## src/rtl/mult_pkg.sv

```systemverilog
// Shared definitions for the shift-and-add multiplier (datapath and control FSM).
package mult_pkg;

   localparam int MULT_N = 4;

   // Bit-counter width for an n-bit operand; at least one bit so the counter always exists.
   function automatic int cntWidth(input int n);
      return (n > 1) ? $clog2(n) : 1;
   endfunction

   typedef logic [2*MULT_N:0]   acc_t;
   typedef logic [2*MULT_N-1:0] prod_t;

endpackage

```

## src/rtl/mult_bit_counter.sv

```systemverilog
// Saturating bit counter: counts shifts and flags the last multiplier bit.
module mult_bit_counter
   import mult_pkg::*;
#(
   parameter int N  = MULT_N,
   parameter int CW = cntWidth(MULT_N)
) (
   input  logic          clk_i,
   input  logic          rst_ni,
   input  logic          clear_i,
   input  logic          enable_i,
   output logic [CW-1:0] cnt_o,
   output logic          k_o
);

   localparam logic [CW-1:0] LastBit = CW'(N - 1);

   logic [CW-1:0] cnt_q;
   logic [CW-1:0] cnt_d;

   // Clear wins over counting; once the last bit is reached the count holds there instead of wrapping.
   always_comb begin
      cnt_d = cnt_q;
      if (clear_i) begin
         cnt_d = '0;
      end else if (enable_i && (cnt_q != LastBit)) begin
         cnt_d = cnt_q + 1'b1;
      end
   end

   // Counter register, cleared immediately by the asynchronous reset.
   always_ff @(posedge clk_i or negedge rst_ni) begin
      if (!rst_ni) begin
         cnt_q <= '0;
      end else begin
         cnt_q <= cnt_d;
      end
   end

   assign cnt_o = cnt_q;
   assign k_o   = (cnt_q == LastBit);

endmodule

```

## src/rtl/mult_datapath.sv

```systemverilog
// Shift-and-add multiplier datapath driven by the control FSM strobes.
// Optional macro MULT_PRODUCT_HOLD_EN: registers Product on Done and holds it until the next Load.
module mult_datapath
   import mult_pkg::*;
#(
   parameter int N = MULT_N
) (
   input  logic         Clk,
   input  logic         Reset_n,
   input  logic         Load,
   input  logic         Ad,
   input  logic         Sh,
   input  logic         Done,
   input  logic [N-1:0] Multiplier,
   input  logic [N-1:0] Multiplicand,
   output logic         M,
   output logic         K,
   output logic [2*N-1:0] Product,
   output logic         Product_valid
);

   localparam int CW = cntWidth(N);

   logic [2*N:0]  acc_q;
   logic [2*N:0]  acc_d;
   logic [N:0]    sum;
   logic [CW-1:0] cnt;
   logic          cntEnable;

   // Upper half plus multiplicand, kept N+1 bits wide so the carry lands in ACC[2N].
   always_comb begin
      sum = {1'b0, acc_q[2*N-1:N]} + {1'b0, Multiplicand};
   end

   // Accumulator next state: Load beats everything, then fused add+shift, add alone, shift alone, hold.
   always_comb begin
      acc_d = acc_q;
      if (Load) begin
         acc_d = {{(N+1){1'b0}}, Multiplier};
      end else if (Ad && Sh) begin
         acc_d = {1'b0, sum, acc_q[N-1:1]};
      end else if (Ad) begin
         acc_d = {sum, acc_q[N-1:0]};
      end else if (Sh) begin
         acc_d = {1'b0, acc_q[2*N:1]};
      end
   end

   // Accumulator register, discarded immediately on reset.
   always_ff @(posedge Clk or negedge Reset_n) begin
      if (!Reset_n) begin
         acc_q <= '0;
      end else begin
         acc_q <= acc_d;
      end
   end

   assign cntEnable = Sh && !Load;

   mult_bit_counter #(
      .N  (N),
      .CW (CW)
   ) u_counter (
      .clk_i    (Clk),
      .rst_ni   (Reset_n),
      .clear_i  (Load),
      .enable_i (cntEnable),
      .cnt_o    (cnt),
      .k_o      (K)
   );

   assign M = acc_q[0];

`ifdef MULT_PRODUCT_HOLD_EN
   logic [2*N-1:0] product_q;
   logic           valid_q;

   // Capture the result on Done and keep it while the next operation reuses the accumulator.
   always_ff @(posedge Clk or negedge Reset_n) begin
      if (!Reset_n) begin
         product_q <= '0;
         valid_q   <= 1'b0;
      end else if (Load) begin
         valid_q   <= 1'b0;
      end else if (Done) begin
         product_q <= acc_q[2*N-1:0];
         valid_q   <= 1'b1;
      end
   end

   assign Product       = product_q;
   assign Product_valid = valid_q;
`else
   // Without the hold register the accumulator is the product, valid only while Done is asserted.
   assign Product       = acc_q[2*N-1:0];
   assign Product_valid = Done;
   logic unusedCnt;
   assign unusedCnt = ^cnt;
`endif

endmodule

```

## config.mk

```make
export PLATFORM = ihp-sg13g2
export DESIGN_NAME = mult_datapath
export DESIGN_NICKNAME = d
export VERILOG_FILES = /design/src/rtl/mult_pkg.sv /design/src/rtl/mult_bit_counter.sv /design/src/rtl/mult_datapath.sv
export SDC_FILE = /design/constraint.sdc
export NUM_CORES = 1
export LEC_CHECK = 0
export BUFFER_PORTS_ARGS = -buffer_cell sg13g2_buf_2
export CORE_AREA = 17 17 80 83
export CTS_BUF_LIST = sg13g2_buf_4 sg13g2_buf_8
export DETAILED_ROUTE_END_ITERATION = 8
export DIE_AREA = 0 0 97 100
export GPL_TIMING_DRIVEN = 0
export PLACE_DENSITY = 0.62
export SLEW_MARGIN = 15
export SYNTH_ARGS = -nofsm -noshare
export SYNTH_HDL_FRONTEND = slang
export SYNTH_SLANG_ARGS = --single-unit
```

## constraint.sdc

```tcl
create_clock -name Clk -period 1 [get_ports Clk]
set_input_delay 0.1 -clock Clk [delete_from_list [all_inputs] [get_ports Clk]]
set_output_delay 0.1 -clock Clk [all_outputs]
set_load 0.1 [all_outputs]
```

==> impl.org <==
** GRT
- Antenna violations before repair :: 0
- Vias in the first global route :: 960
- For this run the aggregate overflow at the end of global routing stands at 0.
- The first global-routing pass estimated roughly 5.7 mm of wire.
- Global routing used 5.30% of the available tracks across all layers.
- Pin count of the biggest net entering global routing :: 9

** Timing
- Slew at the pin closest to its max-slew limit :: 0.230 ns
- Setup violations remaining at the end of the flow were counted as 3.
- Max-slew violations :: 0
- PnR worst setup slack :: -0.0190 ns
- Clock skew on the completed layout was measured at slightly below 0.002 ns.
- The number of max-fanout violations in the final report came to 0.
- Measured against its own limit, the worst slew margin works out to 90.8%.
- In the final timing run, aggregate negative setup slack is -0.0338 ns.
- Number of hold-slack violations in the final timing report :: 0
- After layout, the minimum clock period comes to 1.02 ns.
- The worst path uses 102% of the clock period.
- Achievable frequency :: 981 MHz
- RSZ-0062 raised after global routing :: true

** Placement
- At the placement stage, the worst setup path has a slack of -0.173 ns.
- Once placement finished, the instance area stood at 0.00178 mm².
- Global placer's final weighted congestion :: 0.474
- Detailed placement finished with a half-perimeter wire length of 2.62 mm.
- IO Port Bufs :: 22

** Clocking
- The tree is rooted in a sg13g2_buf_4.
- Worst-case clock buffer depth :: 2
- TritonCTS sink count :: 11
- TritonCTS clock tree :: built
- Insertion delay to the later sink of the worst-skew pair :: 0.17 ns
- H-tree level count :: 1
- After clock tree synthesis, the clock-pin slew on the worst setup and hold paths is roughly 0.050 ns.
- Counting the buffers created by CTS gives 3.
- The number of hold buffers added after CTS was 0.

** Run status
- The run finished, with violations left.
- The final reports fail on negative setup slack.

** Synthesis
- By area the synthesized netlist is led by sg13g2_dfrbpq_1 35%, sg13g2_a21oi_1 8.3%, sg13g2_o21ai_1 7.7%.
- A synthesized cell averages around 13 µm².
- Counting every instance in the synthesized netlist gives 117.
- Share of the synthesized area in the top cell type :: 35.2%
- For this run, the register share of the synthesized area comes to 35.2%.
- The number of nets handed over by synthesis was 131.
- Total standard cell area after synthesis :: 0.00153 mm²
- Number of different library cells in the post-synthesis netlist :: 23
- Top cell type by total area after synthesis :: sg13g2_dfrbpq_1
- In this run, synthesis produced a sequential element count of 11.
- For this run, the number of Yosys warnings is 1.

** Detailed routing
- The routed design has 3.47 mm of wire.
- Drc violations :: 0
- Vias :: a little under 900
- Highest routed layer :: Metal4
- The pre-antenna-repair detailed-routing pass consisted of 4 iterations.
- After detailed routing, the wire length on Metal2 is 2.08 mm.
- DRT iter0 DRCs :: 34
- Via density per instance :: 5.59
- Detailed routing placed a total of between 1 and 1.5 mm of wire on Metal3.
- Number of nets still failing antenna checks after routing :: 0
- Dividing the detail-routed wire length by the instance count gives around 22 µm.
- WL Metal4 :: 14 µm

** Worst setup path
- Start-to-end type of the worst setup path :: reg2reg
- Cell with the biggest individual delay on the critical path :: sg13g2_dfrbpq_2
- Start of the worst register-to-register path :: acc_q[5]
- Data arrival, critical path :: 1.07 ns
- Category of the worst setup path capture point :: flip-flop
- The critical path goes through or2_1 -> a221oi_1 -> buf_2 -> o21ai_1 -> a21o_1 -> a21oi_1.
- R2R cell count :: 6
- The critical path starts at acc_q[5].
- The worst register-to-register path has a setup slack of -0.02 ns.
- Of all nets on the critical path, the largest fanout is 4.
- The worst setup path is launched from a flip-flop.
- In this run the critical register-to-register path is captured at acc_q[7].
- For the worst setup path, the data required time is 1.05 ns.
- Delay of the slowest critical-path stage :: 0.20 ns
- The most critical setup path has its endpoint at acc_q[7].

** Layout
- # fillers :: 257
- The repair_antennas step left the layout with diodes totalling 0.
- Area Growth Syn to Fin :: 26.3%
- Leaving out fill and tap cells, the most frequent cell in the layout is sg13g2_buf_1.
- The finished cells cover slightly below 0.002 mm².
- After the last flow step, the layout net total stands at 172.
- Layout cell share with drive strength beyond 1 :: 22.9%
- Most frequent cells in the layout :: 25 x sg13g2_buf_1, 23 x sg13g2_buf_2, 13 x sg13g2_a21oi_1, 13 x sg13g2_o21ai_1

** Run
- Max-cap violations in this run came to 0.

** Floorplan
- Number of tapcells :: 0
- Measured along the x axis, the die boundary spans 97 µm.
- Vertical die dimension :: 100 µm
- Once the floorplan was initialized, standard cells occupied between 40% and 50% of the core.
- After floorplanning, the core was sized to cover 0.00377 mm².
- The floorplan has 16 rows.
- The die covers between 0.009 and 0.01 mm².
- During I/O placement, the number of pins put on the boundary was 25.

** Hold path
- The min-delay analysis places its worst path in the category in2reg.

** Power and ir drop
- For this design the static power due to leakage is 118 nW.
- Post-layout total power :: 0.00127 W
- P per Cell Area :: between 600 and 700 mW/mm²
- Worst-case vdd ir drop :: about 6.9 mV
-- worst min-delay path by stage --
stage	startpoint	endpoint	slack, ns	cells after the start
2_1_floorplan	Reset_n	acc_q[0]	0.20	0
3_3_place_gp	Multiplier[1]	acc_q[1]	0.27	3
3_5_place_dp	Multiplier[2]	acc_q[2]	0.27	3
4_1_cts	Multiplier[2]	acc_q[2]	0.09	3
5_1_grt	Multiplier[1]	acc_q[1]	0.09	3
6_report	Multiplier[2]	acc_q[2]	0.1	3
-- cell usage after synthesis (all sizes together) --
library cell  number
dfrbpq            11
or2                2
buf               13
mux2               3
a21oi             14
nand3b             2
xnor2              2
a221oi             4
inv                4
nand2             10
o21ai             13
xor2               1
a21o               3
nor2b              4
nor4               2
and4               1
and2              10
nor3               2
a22oi              2
nor2              11
nand2b             2
nand3              1
-- sequential cells by signal, indices dropped and copies added, names as in the netlist --
register and flops:
u_counter.cnt_o 2, acc_q 9
-- where the power goes --
group | internal, W | total (W) | switching [W]
clock network | 0.000113 | 0.000215 | 0.000102
registers | 0.000638 | 0.000658 | 0.0000196
logic | 0.000135 | 0.000395 | 0.000261
total | 0.000887 | 0.00127 | 0.000382
-- logic make-up (layout without fill, tap and decap cells) --
kind of cell	after synthesis	count (layout)	synth area share [%]
simple gates	47	47	27.1
xor+xnor	3	3	2.84
compound gates	36	36	23.7
buf+inv	17	57	7.58
flops	11	11	35.2
mux	3	3	3.55
-- worst max-delay path: cells and delay by family (launching register included) --
kind	cells	cell delay (ns)
DFF	1	0.20
buffers and inverters	1	0.13
and+or+nand+nor	1	0.12
AOI/OAI and AO/OA	4	0.44
-- routing by layer --
metal | up-vias | track usage [%]
Metal2 | 381 | 14.6
Metal4 | 0 | 0
Metal1 | 491 | -
Metal3 | 6 | 7.67
Metal5 | - | 0
-- stage by stage --
step / hold slack (ns) / std cells / utilization [%]
after global placement: 0.267 / 139 / 45.9
final: 0.0960 / 157 / 51.2
after global routing: 0.0939 / 157 / 51.2
after CTS: 0.0925 / 157 / 50.4
after detailed placement: 0.274 / 146 / 47.3
after floorplan: 0.196 / 117 / -
-- layout make-up --
type                    count  area (µm²)  share of cell area [%]
plain buffers              13        94.3                    4.88
clock buffers               3        43.5                    2.25
clock inverters             1        5.44                   0.281
inverters                   4        21.8                    1.13
multi-input cells          89         907                    46.9
flip-flops and latches     11         543                    28.0
repair buffers             36         319                    16.5
-- what timing repair did --
| item | in CTS | in global routing |
|---|---|---|
| pin swaps | 4 | 3 |
| hold endpoints to repair | 0 | 0 |
| setup buffers | 7 | 0 |
| endpoints found under the setup margin | 3 | 4 |
| resized for setup | 6 | 4 |
Power figures use the tool's default switching activity.
